File: src/rtl/tube_scan.sv
`default_nettype none
// ============================================================================
// Module      : tube_scan
// Description : Bus-mapped 8-digit seven-segment scanner with data/control
//               registers, per-digit blank and decimal-point masks.
// Revision    : 1.0 - initial release
// ============================================================================
module tube_scan #(
    parameter int SCAN_DIV = 50000
) (
    input  logic        clk,
    input  logic        reset,
    input  logic        WE,
    input  logic [31:0] Addr,
    input  logic [31:0] DIn,
    output logic [31:0] DOut,
    output logic [7:0]  Seg,
    output logic [7:0]  Sel
);

    localparam int         c_PRE_W   = 20;
    localparam logic [c_PRE_W-1:0] c_PRE_MAX = c_PRE_W'(SCAN_DIV - 1);

    logic [31:0]        r_data;
    logic               r_en;
    logic [7:0]         r_blank;
    logic [7:0]         r_dp;
    logic [c_PRE_W-1:0] r_pre;
    logic [2:0]         r_idx;

    logic               w_wr_data;
    logic               w_wr_ctrl;
    logic               w_en_next;
    logic               w_tick;
    logic [c_PRE_W-1:0] w_pre_next;
    logic [2:0]         w_idx_next;
    logic [3:0]         w_nib;
    logic [6:0]         w_hex;
    logic               w_lit;
    logic [7:0]         w_sel_next;
    logic [7:0]         w_seg_next;
    logic               w_unused;

    assign w_unused  = ^{Addr[31:3], Addr[1:0]};

    assign w_wr_data = WE & ~Addr[2];
    assign w_wr_ctrl = WE &  Addr[2];
    assign w_en_next = w_wr_ctrl ? DIn[0] : r_en;
    assign w_tick    = r_en && (r_pre == c_PRE_MAX);

    // Disabling (even on a tick edge) or re-enabling restarts at digit 0.
    always_comb begin
        w_pre_next = '0;
        w_idx_next = '0;
        if (w_en_next && r_en) begin
            if (w_tick) begin
                w_pre_next = '0;
                w_idx_next = r_idx + 3'd1;
            end else begin
                w_pre_next = r_pre + c_PRE_W'(1);
                w_idx_next = r_idx;
            end
        end
    end

    assign w_nib = r_data[{r_idx, 2'b00} +: 4];

    always_comb begin
        w_hex = 7'h7F;
        case (w_nib)
            4'h0: w_hex = 7'h40;
            4'h1: w_hex = 7'h79;
            4'h2: w_hex = 7'h24;
            4'h3: w_hex = 7'h30;
            4'h4: w_hex = 7'h19;
            4'h5: w_hex = 7'h12;
            4'h6: w_hex = 7'h02;
            4'h7: w_hex = 7'h78;
            4'h8: w_hex = 7'h00;
            4'h9: w_hex = 7'h10;
            4'hA: w_hex = 7'h08;
            4'hB: w_hex = 7'h03;
            4'hC: w_hex = 7'h46;
            4'hD: w_hex = 7'h21;
            4'hE: w_hex = 7'h06;
            4'hF: w_hex = 7'h0E;
            default: w_hex = 7'h7F;
        endcase
    end

    assign w_lit      = r_en & ~r_blank[r_idx];
    assign w_sel_next = w_lit ? ~(8'd1 << r_idx) : 8'hFF;
    assign w_seg_next = w_lit ? {~r_dp[r_idx], w_hex} : 8'hFF;

    assign DOut = Addr[2] ? {8'h00, r_dp, r_blank, 7'h00, r_en} : r_data;

    always_ff @(posedge clk or posedge reset) begin
        if (reset) begin
            r_data  <= '0;
            r_en    <= 1'b1;
            r_blank <= '0;
            r_dp    <= '0;
            r_pre   <= '0;
            r_idx   <= '0;
            Seg     <= 8'hFF;
            Sel     <= 8'hFF;
        end else begin
            if (w_wr_data) begin
                r_data <= DIn;
            end
            if (w_wr_ctrl) begin
                r_en    <= DIn[0];
                r_blank <= DIn[15:8];
                r_dp    <= DIn[23:16];
            end
            r_pre <= w_pre_next;
            r_idx <= w_idx_next;
            Seg   <= w_seg_next;
            Sel   <= w_sel_next;
        end
    end

endmodule
`default_nettype wire

File: config.mk
export PLATFORM = ihp-sg13g2
export DESIGN_NAME = tube_scan
export DESIGN_NICKNAME = d
export VERILOG_FILES = /design/src/rtl/tube_scan.sv
export SDC_FILE = /design/constraint.sdc
export NUM_CORES = 1
export LEC_CHECK = 0
export ABC_AREA = 1
export ABC_CLOCK_PERIOD_IN_PS = 1800
export BUFFER_PORTS_ARGS = -buffer_cell sg13g2_buf_2
export CORE_UTILIZATION = 48
export CTS_CLUSTER_SIZE = 8
export DETAILED_ROUTE_END_ITERATION = 10
export MAX_ROUTING_LAYER = Metal4
export PLACE_DENSITY = 0.77
export SYNTH_ARGS = -nofsm -noshare
export SYNTH_HDL_FRONTEND = slang
export SYNTH_SLANG_ARGS = --single-unit
File: constraint.sdc
create_clock -name clk -period 1.8 [get_ports clk]
set_input_delay 0.09 -clock clk [delete_from_list [all_inputs] [get_ports clk]]
set_output_delay 0.09 -clock clk [all_outputs]
set_load 0.01 [all_outputs]
File: ihp-sg13g2_excerpts/config.mk
# Some lines of ihp-sg13g2/config.mk
# A value set with ?= is a default, which the design's own settings replace.
export DONT_USE_CELLS += \
sg13g2_lgcp_1 \
sg13g2_sighold \
sg13g2_slgcp_1 \
sg13g2_dfrbp_2
export CORE_MARGIN ?= 17.5
export PLACE_DENSITY ?= 0.65
export MIN_ROUTING_LAYER    ?= Metal2
export MAX_ROUTING_LAYER    ?= Metal5
File: ihp-sg13g2_excerpts/tech.lef
# Some lines of ihp-sg13g2/lef/sg13g2_tech.lef
LAYER Metal2
  TYPE ROUTING ;
  DIRECTION VERTICAL ;
  PITCH 0.48 ;
  WIDTH 0.20 ;
END Metal2
LAYER Metal3
  TYPE ROUTING ;
  DIRECTION HORIZONTAL ;
  PITCH 0.42 ;
  WIDTH 0.20 ;
END Metal3
LAYER Metal4
  TYPE ROUTING ;
  DIRECTION VERTICAL ;
  PITCH 0.48 ;
  WIDTH 0.20 ;
END Metal4
LAYER Metal5
  TYPE ROUTING ;
  DIRECTION HORIZONTAL ;
  PITCH 0.42 ;
  WIDTH 0.20 ;
END Metal5
# Some lines of ihp-sg13g2/lef/sg13g2_stdcell.lef
SITE CoreSite
  CLASS CORE ;
  SIZE 0.48 BY 3.78 ;
END CoreSite
File: ihp-sg13g2_excerpts/setRC.tcl
# Some lines of ihp-sg13g2/setRC.tcl
# Resistance in kohm and capacitance in pF, per um of wire. Final timing uses extracted values instead.
set_layer_rc -layer Metal2 -resistance 2.53519E-03 -capacitance 1.69121E-04
set_layer_rc -layer Metal3 -resistance 1.54329E-03 -capacitance 1.82832E-04
set_layer_rc -layer Metal4 -resistance 6.31424E-04 -capacitance 1.66454E-04
set_layer_rc -layer Metal5 -resistance 6.84051E-04 -capacitance 8.57431E-05
set_wire_rc -signal -resistance 2.07259E-03 -capacitance 1.73072E-04
set_wire_rc -clock -resistance 2.48603E-03 -capacitance 1.44812E-04
File: ihp-sg13g2_excerpts/cells.lib
/* An excerpt, not the whole library; the values are those that the flow read. It holds, for a
   selection of cell families, the type with the most instances after synthesis (run 1). Some cells
   of the worst setup path after layout (run 1) are included. Delay tables are given for some arcs
   of that path. Other cells, attributes and tables are omitted. */
/* ihp-sg13g2/lib/sg13g2_stdcell_typ_1p20V_25C.lib */
library (sg13g2_stdcell_typ_1p20V_25C) {
  delay_model : table_lookup;
  capacitive_load_unit (1,pf);
  leakage_power_unit : "1pW";
  time_unit : "1ns";
  voltage_unit : "1V";
  input_threshold_pct_fall : 50;
  input_threshold_pct_rise : 50;
  nom_temperature : 25;
  nom_voltage : 1.2;
  output_threshold_pct_fall : 50;
  output_threshold_pct_rise : 50;
  slew_lower_threshold_pct_fall : 20;
  slew_lower_threshold_pct_rise : 20;
  slew_upper_threshold_pct_fall : 80;
  slew_upper_threshold_pct_rise : 80;
  operating_conditions (sg13g2_stdcell_typ_1p20V_25C) {
    process : 1;
    temperature : 25;
    voltage : 1.2;
  }
  lu_table_template (TIMING_DELAY_7x7ds1) {
    variable_1 : input_net_transition;
    variable_2 : total_output_net_capacitance;
  }
  cell (sg13g2_buf_2) {
    area : 9.072;
    pin (X) {
      direction : "output";
      function : "A";
      timing () {
        related_pin : "A";
        timing_sense : positive_unate;
        timing_type : combinational;
        cell_fall (TIMING_DELAY_7x7ds1) {
          index_1 ("0.0186, 0.0966, 0.174, 0.3294, 0.6408, 1.263, 2.5074");
          index_2 ("0.001, 0.0468, 0.078, 0.1296, 0.216, 0.36, 0.6");
          values ( \
            "0.0610477, 0.122568, 0.157706, 0.215185, 0.311077, 0.470558, 0.736255", \
            "0.0973287, 0.160149, 0.195372, 0.252816, 0.348678, 0.508213, 0.773823", \
            "0.121182, 0.185907, 0.221283, 0.278717, 0.374545, 0.533945, 0.799671", \
            "0.154834, 0.224317, 0.259635, 0.317004, 0.4127, 0.572011, 0.837483", \
            "0.200369, 0.278554, 0.314848, 0.371552, 0.466412, 0.625818, 0.890958", \
            "0.25536, 0.348347, 0.386094, 0.442896, 0.537948, 0.696205, 0.961124", \
            "0.323575, 0.436744, 0.478766, 0.539276, 0.635419, 0.794093, 1.05872" \
          );
        }
      }
    }
    pin (A) {
      direction : "input";
      capacitance : 0.00261926;
    }
  }
  cell (sg13g2_dfrbpq_1) {
    area : 48.9888;
    cell_leakage_power : 510.516;
    pin (Q) {
      direction : "output";
      function : "IQ";
    }
    pin (CLK) {
      direction : "input";
      capacitance : 0.00276968;
    }
    pin (D) {
      direction : "input";
      capacitance : 0.00141962;
    }
    pin (RESET_B) {
      direction : "input";
      capacitance : 0.00508666;
    }
    ff (IQ,IQN) {
      clear : "RESET_B'";
      clocked_on : "CLK";
      next_state : "D";
    }
  }
  cell (sg13g2_inv_1) {
    area : 5.4432;
    cell_leakage_power : 63.0032;
    pin (Y) {
      direction : "output";
      function : "!(A)";
    }
    pin (A) {
      direction : "input";
      capacitance : 0.00286745;
    }
  }
  cell (sg13g2_nand2_2) {
    area : 10.8864;
    pin (Y) {
      direction : "output";
      function : "!(A*B)";
      timing () {
        related_pin : "A";
        timing_sense : negative_unate;
        timing_type : combinational;
        cell_fall (TIMING_DELAY_7x7ds1) {
          index_1 ("0.0186, 0.0966, 0.174, 0.3294, 0.6408, 1.263, 2.5074");
          index_2 ("0.001, 0.0468, 0.078, 0.1296, 0.216, 0.36, 0.6");
          values ( \
            "0.027759, 0.128487, 0.194985, 0.3049, 0.488909, 0.795165, 1.30555", \
            "0.0486642, 0.169885, 0.237191, 0.347275, 0.531201, 0.837848, 1.34838", \
            "0.0604594, 0.205843, 0.277278, 0.388975, 0.572965, 0.879277, 1.39052", \
            "0.0763355, 0.262417, 0.345925, 0.467489, 0.655471, 0.962134, 1.4726", \
            "0.099341, 0.346731, 0.452737, 0.598365, 0.809961, 1.12933, 1.64114", \
            "0.131764, 0.467953, 0.607116, 0.796369, 1.05556, 1.42464, 1.97195", \
            "0.178595, 0.631576, 0.82412, 1.07624, 1.41814, 1.88283, 2.53313" \
          );
        }
      }
    }
    pin (A) {
      direction : "input";
      capacitance : 0.00559162;
    }
    pin (B) {
      direction : "input";
      capacitance : 0.00571313;
    }
  }
  cell (sg13g2_nor2_1) {
    area : 7.2576;
    cell_leakage_power : 82.9235;
    pin (Y) {
      direction : "output";
      function : "!(A+B)";
    }
    pin (A) {
      direction : "input";
      capacitance : 0.00304068;
    }
    pin (B) {
      direction : "input";
      capacitance : 0.00291906;
    }
  }
}
# Word level (Yosys, flattened, before mapping)
# Memories as Yosys holds them, arrays and structs flattened.
# Index checks and enable logic that the tools add are counted.
[totals] ff_bits=88 rom_bits=112 word_cells=37 n_memories=1
[mem_list] memory="(no name shown)" depth=16 word_bits=7 rd=1 rd_ports_with_merged_regs=0 wr=0 line="70" rtl="case (w_nib)"
[classes] add_sub_neg=2 magnitude_cmp=1 eq_ne=2 shifts=2 mux=12 n_bitwise=7 n_reduce_logical=2
[ops] operator="two-way mux 20 bit" count=2
[ops] operator="two-way mux 32 bit" count=1
[ops] operator="variable part select 32 x 6 -> 4 bit" count=1
[ops] operator="adder 20 x 1 -> 20 bit, second input constant" count=1
[ops] operator="== test 20 x 16 -> 1 bit, second input constant" count=1
[ops] operator="two-way mux 8 bit" count=2
[ops] operator="inverter 8 bit" count=1
[ops] operator="<< shifter 1 x 3 -> 8 bit, first input constant" count=1
[ops] operator="binary-select mux 1 bit (select 3 bit)" count=2
[ops] operator="two-way mux 3 bit" count=2
[ops] operator="< comparator 3 x 4 -> 1 bit, second input constant" count=1
[ops] operator="adder 3 x 1 -> 3 bit, second input constant" count=1
[ops] operator="AND 1 bit" count=3
[ops] operator="two-way mux 1 bit" count=3
[ops] operator="inverter 1 bit" count=3
[ops] operator="logical AND 1 bit" count=2
[ops] operator="!= test 2 bit, second input constant" count=1

# Logic depth before layout (Yosys ltp)
# Gate-level depths: netlist (run 1).
[depth] ltp_word=5 depth_mapped=13

# Worst setup path after synthesis (run 1)
# OpenSTA, ideal clock, no wires.
[synth_path] kind="reg2reg" startpoint="reg r_pre[0]" endpoint="reg r_pre[19]" setup_ns=0.120 arrival_ns=1.313 required_time_ns=1.680 setup_slack_ns=0.367 path_stages_with_launch=10 n_path_buf=0 cell_sequence="dfrbpq_1 > nand2_2 > nor3_2 > nand4_1 > nor3_2 > nand4_1 > nor3_2 > nand3_1 > nand2b_2 > nor2b_2"
[synth_via] elab_chain_len=4 elab_cells_between_ends=5 classes_between="1 x add/sub; 1 x eq/ne; 2 x mux; 1 x reduce/logical"
[synth_rtl] element="start, declared" line="28" rtl="logic [c_PRE_W-1:0] r_pre;"
[synth_rtl] element="start signal, assigned" line="116" rtl="r_pre <= w_pre_next;"
[synth_rtl] element="parallel branches: the longest is 2 deep, another holds adder 20 x 1 -> 20 bit"
[synth_rtl] element="two-way mux 20 bit (*)" line="56" rtl="if (w_tick) begin"
[synth_rtl] element="two-way mux 20 bit (*)" line="55" rtl="if (w_en_next && r_en) begin"
[synth_rtl] element="named net w_pre_next[19]" line="35" rtl="logic [c_PRE_W-1:0] w_pre_next;"
# Mark *: on every way through the listed nets, which the timed path passes.
# A chain may end at the register's enable or synchronous reset.

# Final worst setup path (run 1)
# Same ends and word-level chain as after synthesis.

# Use of the excerpt's cells after synthesis (run 1)
[synth_cell_usage] cell_type="dfrbpq_1" count=88 area_um2=4311.0
[synth_cell_usage] cell_type="inv_1" count=75 area_um2=408.2
[synth_cell_usage] cell_type="nor2_1" count=61 area_um2=442.7
[synth_cell_usage] cell_type="nand2_2" count=1 area_um2=10.9
[synth_cell_usage] cell_type="types not in the excerpt (21)" count=252 area_um2=2457.9
[synth_cell_usage] cell_type="total" count=477 area_um2=7630.8

# Worst setup path after layout (run 1), arc by arc
# Extracted parasitics: loads include the wires, and delays are computed at the effective capacitance, not at the whole load.
[layout_launch] kind="reg2reg" launch_clock_arrival_ns=0.3301
[layout_arcs] cell_type="dfrbpq_1" pins="CLK to Q" edges="rise to rise" input_wire_delay_ns=0.0000 in_slew_ns=0.0335 load_cap_pF=0.0156 cell_delay_ns=0.2061 out_arrival_ns=0.5361
[layout_arcs] cell_type="nand2_2" pins="A to Y" edges="rise to fall" input_wire_delay_ns=0.0001 in_slew_ns=0.0716 load_cap_pF=0.0162 cell_delay_ns=0.0800 out_arrival_ns=0.6162
[layout_arcs] cell_type="nor3_2" pins="C to Y" edges="fall to rise" input_wire_delay_ns=0.0002 in_slew_ns=0.0658 load_cap_pF=0.0080 cell_delay_ns=0.0928 out_arrival_ns=0.7092
[layout_arcs] cell_type="nand4_1" pins="A to Y" edges="rise to fall" input_wire_delay_ns=0.0001 in_slew_ns=0.0905 load_cap_pF=0.0147 cell_delay_ns=0.1950 out_arrival_ns=0.9043
[layout_arcs] cell_type="nor3_2" pins="C to Y" edges="fall to rise" input_wire_delay_ns=0.0002 in_slew_ns=0.1935 load_cap_pF=0.0188 cell_delay_ns=0.1771 out_arrival_ns=1.0816
[layout_arcs] cell_type="nand4_1" pins="D to Y" edges="rise to fall" input_wire_delay_ns=0.0004 in_slew_ns=0.1664 load_cap_pF=0.0039 cell_delay_ns=0.1492 out_arrival_ns=1.2311
[layout_arcs] cell_type="buf_2" pins="A to X" edges="fall to fall" input_wire_delay_ns=0.0000 in_slew_ns=0.0871 load_cap_pF=0.0177 cell_delay_ns=0.1156 out_arrival_ns=1.3468
[layout_arcs] cell_type="nor3_2" pins="C to Y" edges="fall to rise" input_wire_delay_ns=0.0003 in_slew_ns=0.0406 load_cap_pF=0.0216 cell_delay_ns=0.1467 out_arrival_ns=1.4938
[layout_arcs] cell_type="nand3_1" pins="A to Y" edges="rise to fall" input_wire_delay_ns=0.0003 in_slew_ns=0.1669 load_cap_pF=0.0125 cell_delay_ns=0.1686 out_arrival_ns=1.6627
[layout_arcs] cell_type="nand2b_2" pins="B to Y" edges="fall to rise" input_wire_delay_ns=0.0001 in_slew_ns=0.1416 load_cap_pF=0.0066 cell_delay_ns=0.0567 out_arrival_ns=1.7195
[layout_arcs] cell_type="nor2b_2" pins="B_N to Y" edges="rise to rise" input_wire_delay_ns=0.0001 in_slew_ns=0.0450 load_cap_pF=0.0035 cell_delay_ns=0.0989 out_arrival_ns=1.8185
[layout_path_end] arrival_ns=1.8185 required_time_ns=2.0141 setup_slack_ns=0.1956

==> results of run 1 <==
## what timing repair did
action                                  in CTS  in global routing
hold buffers                                33                  0
setup buffers                                0                  1
resized for setup                            0                  2
hold endpoints to repair                    53                  0
endpoints found under the setup margin       0                  5
## layer usage
metal | vias to the layer above | global-route usage (%) | routed length, um
Metal1 | 1956 | - | -
Metal2 | 1726 | 21.4 | 7980
Metal3 | 107 | 12.8 | 6960
Metal4 | 0 | 0 | 585
Metal5 | - | - | 0
## through the flow
stage                     power (mW)  cell area (um2)  hold WS, ns  worst slack (ns)  cells
after global placement          3.45             8580        0.249             0.243    585
after global routing            4.85             9560       0.0490            0.0471    644
after detailed placement        3.47             8580        0.248             0.150    585
after floorplan                 3.24             7630        0.165             0.367    477
final                           4.67             9560       0.0741             0.196    644
after CTS                       4.69             9550       0.0557             0.127    643
## path summary, 6_finish.rpt
check	start	endpoint	slack, ns	depth (start not counted)
max	r_pre[0]	r_pre[19]	0.20	10
max in group asynchronous	reset	r_data[30]	0.84	6
min in group asynchronous	reset	r_blank[3]	0.38	3
min	WE	r_data[13]	0.07	3
max reg2reg	r_pre[0]	r_pre[19]	0.20	10
min reg2reg	r_pre[0]	r_pre[0]	0.29	1
## flip-flops by register name, summed over array words and instances, names as in the netlist
name	cells
r_data	32
r_pre	20
Seg	8
Sel	8
r_blank	8
r_dp	8
r_idx	3
r_en	1
## cells by family after synthesis
kind of cell	synth area share, %
flops	56.5
buf+inv	7.16
mux	5.23
simple gates	20.7
compound gates	10.4
## worst max-delay path, cell delays in order (launching register included)
cell,delay (ns)
dfrbpq_1,0.21
nand2_2,0.08
nor3_2,0.09
nand4_1,0.19
nor3_2,0.18
nand4_1,0.15
buf_2,0.12
nor3_2,0.15
nand3_1,0.17
nand2b_2,0.06
nor2b_2,0.10
## report_power, final
| part | switching (mW) | internal [mW] |
|---|---|---|
| combinational | 0.285 | 0.257 |
| clock | 0.496 | 0.683 |
| sequential | 0.0854 | 2.86 |
| total | 0.866 | 3.80 |
## layout make-up
type                       count  area share, %
sequential                    88           45.1
multi-input combinational    295           29.0
timing repair buffer         161           17.1
inverter                      75           4.31
clock buffer                  17           4.10
clock inverter                 8          0.455
## synthesized netlist by cell type
master and instances:
dfrbpq_1 88, inv_1 75, nor2_1 61, nand2_1 59, o21ai_1 42, nor3_1 29, mux2_1 22, buf_1 19
a21oi_1 17, a22oi_1 16, nor2b_1 12, nand3_1 9, a221oi_1 5, and2_1 4, nand4_1 4, nor3_2 3
nor4_1 3, nand2b_1 2, a21o_1 1, and3_1 1, and4_1 1, nand2_2 1, nand2b_2 1, nor2_2 1
nor2b_2 1
==> out/qor.csv, run 1 <==
metric,value,unit
clkLatencyLatePin,0.33,ns
cts_buffers,17,
hold_viol_final,0,
slew_headroom,90.0,%
well_tap_count,0,
synth_warnings,1,
antenna_left,0,
path_class,flop to flop,
grt_max_degree,17,
power_density,488,nW/um2
slew_violations,0,
cts-root-buf,buf_4,
initial_core_util,50.2,%
netlist_area,7630,um2
syn_to_final_growth,25.3,%
track_usage,11.5,%
seq_area_frac_synth,56.5,%
routabilityCongestion,0.636,
ys_top_cells_by_area,"dfrbpq_1 56%, nor2_1 5.8%, nand2_1 5.6%, inv_1 5.3%, mux2_1 5.2%",
layout_commonest_cell,buf_2,
grt_pass1_wl,24.9,mm
path_clk_slew,0.03,ns
cts_tree,done,
routed_wirelength,15.5,mm
power_leakage,418,nW
cts_buffer_depth,2,
die_h,161,um
htreeDepth,4,
drive_gt1_share,18.0,%
coreArea,15200,um2
cp-end-kind,flop,
drt_iter0_drc,193,
wl_per_cell,24.1,um
seqCellArea,4310,um2
status,"finished, violations left",
overflow,0,
worst_pin_slew,0.250,ns
dieArea,26000,um2
multi_input_area,2770,um2
drc,0,
hp-class,input port to flop,
clock_sinks,88,
setup_viol,0,
dpl.hpwl,11.8,mm
first_global_vias,3886,
port_buffers,83,
period_minus_slack,1.60,ns
critPathArrivalTime,1.82,ns
fin_util,62.9,%
die_w,161,um
synth.distinct_cells,25,
nets,705,
ios,115,
drv_fanout,1,
clock_skew,0.00573,ns
fillers,745,
ir_worst_vdd,5820,uV
synth_nets,544,
synth.avg_cell_area,16.0,um2
rsz0062_at_grt,no,
firstDrtPassIters,5,
synthCells,477,
layout_common_cells,"90 x buf_2, 88 x dfrbpq_1, 81 x inv_1",
vias_per_cell,5.88,
fin_crit_sh,89.1,%
crit_path_start_kind,flop,
rows,32,
cap_viol_max_count,0,
crit_fanout,5,
crit_required,2.01,ns
max_freq,0.623,GHz
yosysTopAreaCell,dfrbpq_1,
synth_seq_cells,88,
failed_checks,fanout limit,
synth_top_area_share,56.5,%
vias,3789,
tns,0,ns
diodes,0,
antenna_found_initial,0,
Power figures use the tool's default switching activity.
==> inputs of run 2 (changes only) <==
HOLD_SLACK_MARGIN = 0.15   (was not set)
REMOVE_ABC_BUFFERS = 1   (was not set)
==> run 2 against run 1 <==
The run still ends with fanout limit unresolved. Largest cell class unchanged. Wire length up 1.7%. Register-to-register slack worse by 0.05 ns. Sequential power about the same. Design area up 1.1%. Highest routed layer unchanged. Largest power group unchanged.
==> out/qor.csv, run 2 (same netlist as run 1, synthesis figures left out) <==
metric,value,unit
seqCellArea,4310,um2
crit_top_cell,inv_1,
slowest_delay,0.20,ns
drive_gt1_share,17.5,%
well_tap_count,0,
slew_violations,0,
vias,3838,
status,"finished, violations left",
clock_skew,0.00585,ns
cts_buffers,17,
drc,0,
hold_viol_final,0,
dieArea,26000,um2
hold_ws,0.284,ns
cts_tree,done,
cap_viol_max_count,0,
regMostFlops,r_data,
post-place-ws,0.106,ns
power_density,485,nW/um2
initial_core_util,50.2,%
diodes,0,
cp-end-kind,flop,
coreArea,15200,um2
multi_input_area,2790,um2
setup_viol,0,
rows,32,
overflow,0,
grt_pass1_wl,25.2,mm
nets,713,
worst_slack,0.144,ns
crit_fanout,7,
critPathArrivalTime,1.88,ns
antenna_left,0,
layout_commonest_cell,dfrbpq_1,
track_usage,11.8,%
slowest_stage,dfrbpq_1,
cts_buffer_depth,2,
largest_reg_flops,32,
path_clk_slew,0.04,ns
clock_sinks,88,
cts_setup_buffers,0,
worst_pin_slew,0.245,ns
max_freq,0.604,GHz
grt_max_degree,17,
die_h,161,um
clkLatencyLatePin,0.35,ns
antenna_found_initial,0,
hp-class,flop to flop,
top_regs,"r_data x32, r_pre x20",
ios,115,
drt_iter0_drc,322,
ir_worst_vdd,8520,uV
htreeDepth,4,
slew_headroom,90.2,%
port_buffers,83,
finalPower,4.69,mW
wl_per_cell,24.2,um
routabilityCongestion,0.656,
firstDrtPassIters,5,
die_w,161,um
crit_chain,inv_1 -> nand2_1 -> inv_1 -> buf_2 -> a22oi_1 -> nand3_1 -> nand2_2 -> inv_1 -> nand2_1 -> a21oi_2 -> inv_1 -> a21oi_1 -> nor3_1,
fillers,766,
layout_common_cells,"88 x dfrbpq_1, 87 x buf_2, 83 x inv_1",
first_global_vias,3899,
failed_checks,fanout limit,
fin_crit_sh,92.0,%
path_class,flop to flop,
vias_per_cell,5.89,
dr_wl_metal3,6.73,mm
crit_required,2.02,ns
cts-root-buf,buf_4,
period_minus_slack,1.66,ns
drt-metal2-wl,8.41,mm
routed_wirelength,15.8,mm
crit_path_start_kind,flop,
power_leakage,411,nW
wl_metal4,654,um
syn_to_final_growth,26.7,%
dpl.hpwl,11.9,mm
drv_fanout,1,
-- run 2: cell count changes in the layout (fill, tap and decap cells not counted) --
| cell | delta |
|---|---|
| a21oi_1 | -1 |
| nor2_2 | +1 |
| inv_2 | -2 |
| nand2_1 | -1 |
| nand2_2 | +1 |
| buf_2 | -3 |
| dlygate4sd3_1 | +5 |
| buf_1 | +6 |
| a21oi_2 | +1 |
| nor2_1 | -1 |
| inv_1 | +2 |
-- run 2: area by class of cell --
type / instances / share of cell area [%]
Clock buffer: 17 / 4.05
Clock inverter: 8 / 0.450
Inverter: 75 / 4.22
Multi-Input combinational cell: 295 / 28.8
Sequential cell: 88 / 44.6
Timing Repair Buffer: 169 / 17.9
-- run 2: path summary, 6_finish.rpt --
path | slack (ns) | startpoint | to | cells after the start
max reg2reg | 0.14 | r_idx[0] | Seg[0] | 13
max in group asynchronous | 0.80 | reset | r_data[20] | 5
min in group asynchronous | 0.46 | reset | r_data[10] | 3
min | 0.28 | r_pre[0] | r_pre[0] | 1
min reg2reg | 0.28 | r_pre[0] | r_pre[0] | 1
max | 0.14 | r_idx[0] | Seg[0] | 13
-- run 2: worst max-delay path: cells and delay by family, from the launching register on --
| family | cells | cell delay, ns |
|---|---|---|
| compound gates | 3 | 0.28 |
| buf+inv | 5 | 0.54 |
| flops | 1 | 0.20 |
| simple gates | 5 | 0.50 |
-- run 2: metrics by stage --
step                std cells  util, %  cell area (um2)  setup TNS, ns
global placement          589     56.5             8600              0
global route              652     63.6             9670        -0.0119
CTS                       651     63.4             9640              0
detailed placement        589     56.5             8600              0
finish                    652     63.6             9670              0
floorplan                 458        -             7490          -1.70
-- run 2: metal layers --
metal,up-vias,track usage (%),share of wire [%]
Metal4,0,0.139,4.1
Metal5,-,-,0
Metal1,1974,-,-
Metal2,1730,22.2,53
Metal3,134,12.7,43
-- run 2: power breakdown --
part	internal, mW	switching, mW
registers	2.86	0.0824
clock network	0.685	0.503
logic	0.269	0.293
total	3.81	0.879
-- run 2: timing repair --
action	in CTS	in global routing
gates resized for setup	0	3
hold buffers	37	1
setup endpoints to repair	0	3
hold endpoints to repair	55	1
==> inputs of run 3 (changes only) <==
CORE_MARGIN = 24   (was not set)
RECOVER_POWER = 100   (was not set)
==> run 3 against run 2 <==
The flow still finishes with violations (fanout limit). Critical path type unchanged. Cell count fell by 0.31%. Utilization is 0.81 points lower. Global-route usage fell by 1.7 points.
==> out/qor.csv, run 3 (same netlist as run 1, synthesis figures left out) <==
metric,value,unit
path_class,flop to flop,
track_usage,10.1,%
layout_commonest_cell,buf_1,
cts_buffers,17,
coreArea,15200,um2
hp-class,input port to flop,
path_clk_slew,0.03,ns
die_w,174,um
cts-root-buf,buf_4,
clock_skew,0.00376,ns
clkLatencyLatePin,0.33,ns
crit_path_start_kind,flop,
grt_pass1_wl,25.7,mm
max_freq,0.609,GHz
crit_fanout,8,
antenna_left,0,
crit_required,2.01,ns
power_leakage,416,nW
slew_headroom,90.6,%
grt_max_degree,17,
diodes,0,
antenna_found_initial,0,
whs_endpoint,r_en,
die_h,174,um
layout_common_cells,"94 x buf_1, 88 x dfrbpq_1, 82 x inv_1",
slew_violations,0,
instances_no_fill,650,
reg2reg_from,r_idx[1],
htreeDepth,4,
overflow,0,
routed_wirelength,16.2,mm
power_density,486,nW/um2
port_buffers,83,
drc,0,
ios,115,
vias,3832,
tns,0,ns
gr-usage-metal3,11.4,%
cp-end-kind,flop,
setup_viol,0,
multi_input_area,2780,um2
r2r-end,Seg[0],
routabilityCongestion,0.654,
hold_viol_final,0,
rows,32,
min_delay_path_depth,3,
drt_iter0_drc,212,
drive_gt1_share,9.54,%
dieArea,30300,um2
grtUsagemetal2,18.4,%
vias_per_cell,5.90,
firstDrtPassIters,4,
cap_viol_max_count,0,
r2r_slack,0.16,ns
largest_reg_flops,32,
cts_tree,done,
first_global_vias,3918,
reg2reg_depth,10,
failed_checks,fanout limit,
wl_per_cell,24.9,um
status,"finished, violations left",
top_regs,"r_data x32, r_pre x20",
hp-start,DIn[0],
busiest_layer,Metal2,
drv_fanout,1,
dpl.hpwl,12.3,mm
syn_to_final_growth,25.1,%
regMostFlops,r_data,
worst_pin_slew,0.235,ns
metal4_usage,0,%
initial_core_util,50.2,%
cts_buffer_depth,2,
period_minus_slack,1.64,ns
fin_crit_sh,91.2,%
ir_worst_vdd,14000,uV
seqCellArea,4310,um2
place_inst,587,
critPathArrivalTime,1.85,ns
clock_sinks,88,
well_tap_count,0,
nets,711,
fillers,764,
run 3: worst max path at each step:
stage	endpoint	slack (ns)	from
2_1_floorplan	Seg[0]	-0.02	reset
3_3_place_gp	Seg[0]	0.26	r_idx[0]
3_5_place_dp	Seg[0]	0.15	r_idx[0]
4_1_cts	Seg[0]	0.13	r_idx[0]
5_1_grt	Seg[0]	-0.01	r_idx[1]
6_report	Seg[0]	0.16	r_idx[1]
run 3: metrics by stage:
step                      cell area, um2  hold WS, ns  setup WS (ns)  util, %  power [mW]
after floorplan                     7490        0.165        -0.0193        -        3.23
after global placement              8580        0.247          0.258     56.4        3.45
after detailed placement            8580        0.251          0.146     56.4        3.47
after CTS                           9620        0.273          0.134     63.3        4.68
after global routing                9550        0.258        -0.0106     62.8        4.80
final                               9550        0.279          0.158     62.8        4.64
run 3: what timing repair did:
| item | CTS | global route |
|---|---|---|
| setup endpoints to repair | 0 | 2 |
| hold endpoints to repair | 54 | 0 |
| resized for setup | 0 | 3 |
| hold buffers | 37 | 0 |
| setup buffers | 0 | 1 |
run 3: area by class of cell:
type,instances,share of cell area [%]
clock buffers,17,4.10
inverters,75,4.29
clock inverters,8,0.456
flip-flops and latches,88,45.2
multi-input cells,295,29.1
repair buffers,167,16.9
run 3: routing by layer:
metal / up-vias / wire length (um)
Metal1: 1979 / -
Metal2: 1746 / 8480
Metal3: 107 / 7110
Metal4: 0 / 587
Metal5: - / 0
run 3: worst max-delay path: stages, from the launching register on:
cell and delay [ns]:
dfrbpq_1 0.23, nor2_1 0.08, buf_1 0.19, buf_1 0.18, a22oi_1 0.09, and3_1 0.10, nor2_1 0.20, inv_1 0.17
nor3_1 0.12, nand2b_1 0.11, nor3_1 0.04
run 3: where the power goes:
part / total, mW / internal [mW] / switching (mW)
logic: 0.528 / 0.240 / 0.288
clock network: 1.16 / 0.683 / 0.481
registers: 2.94 / 2.86 / 0.0832
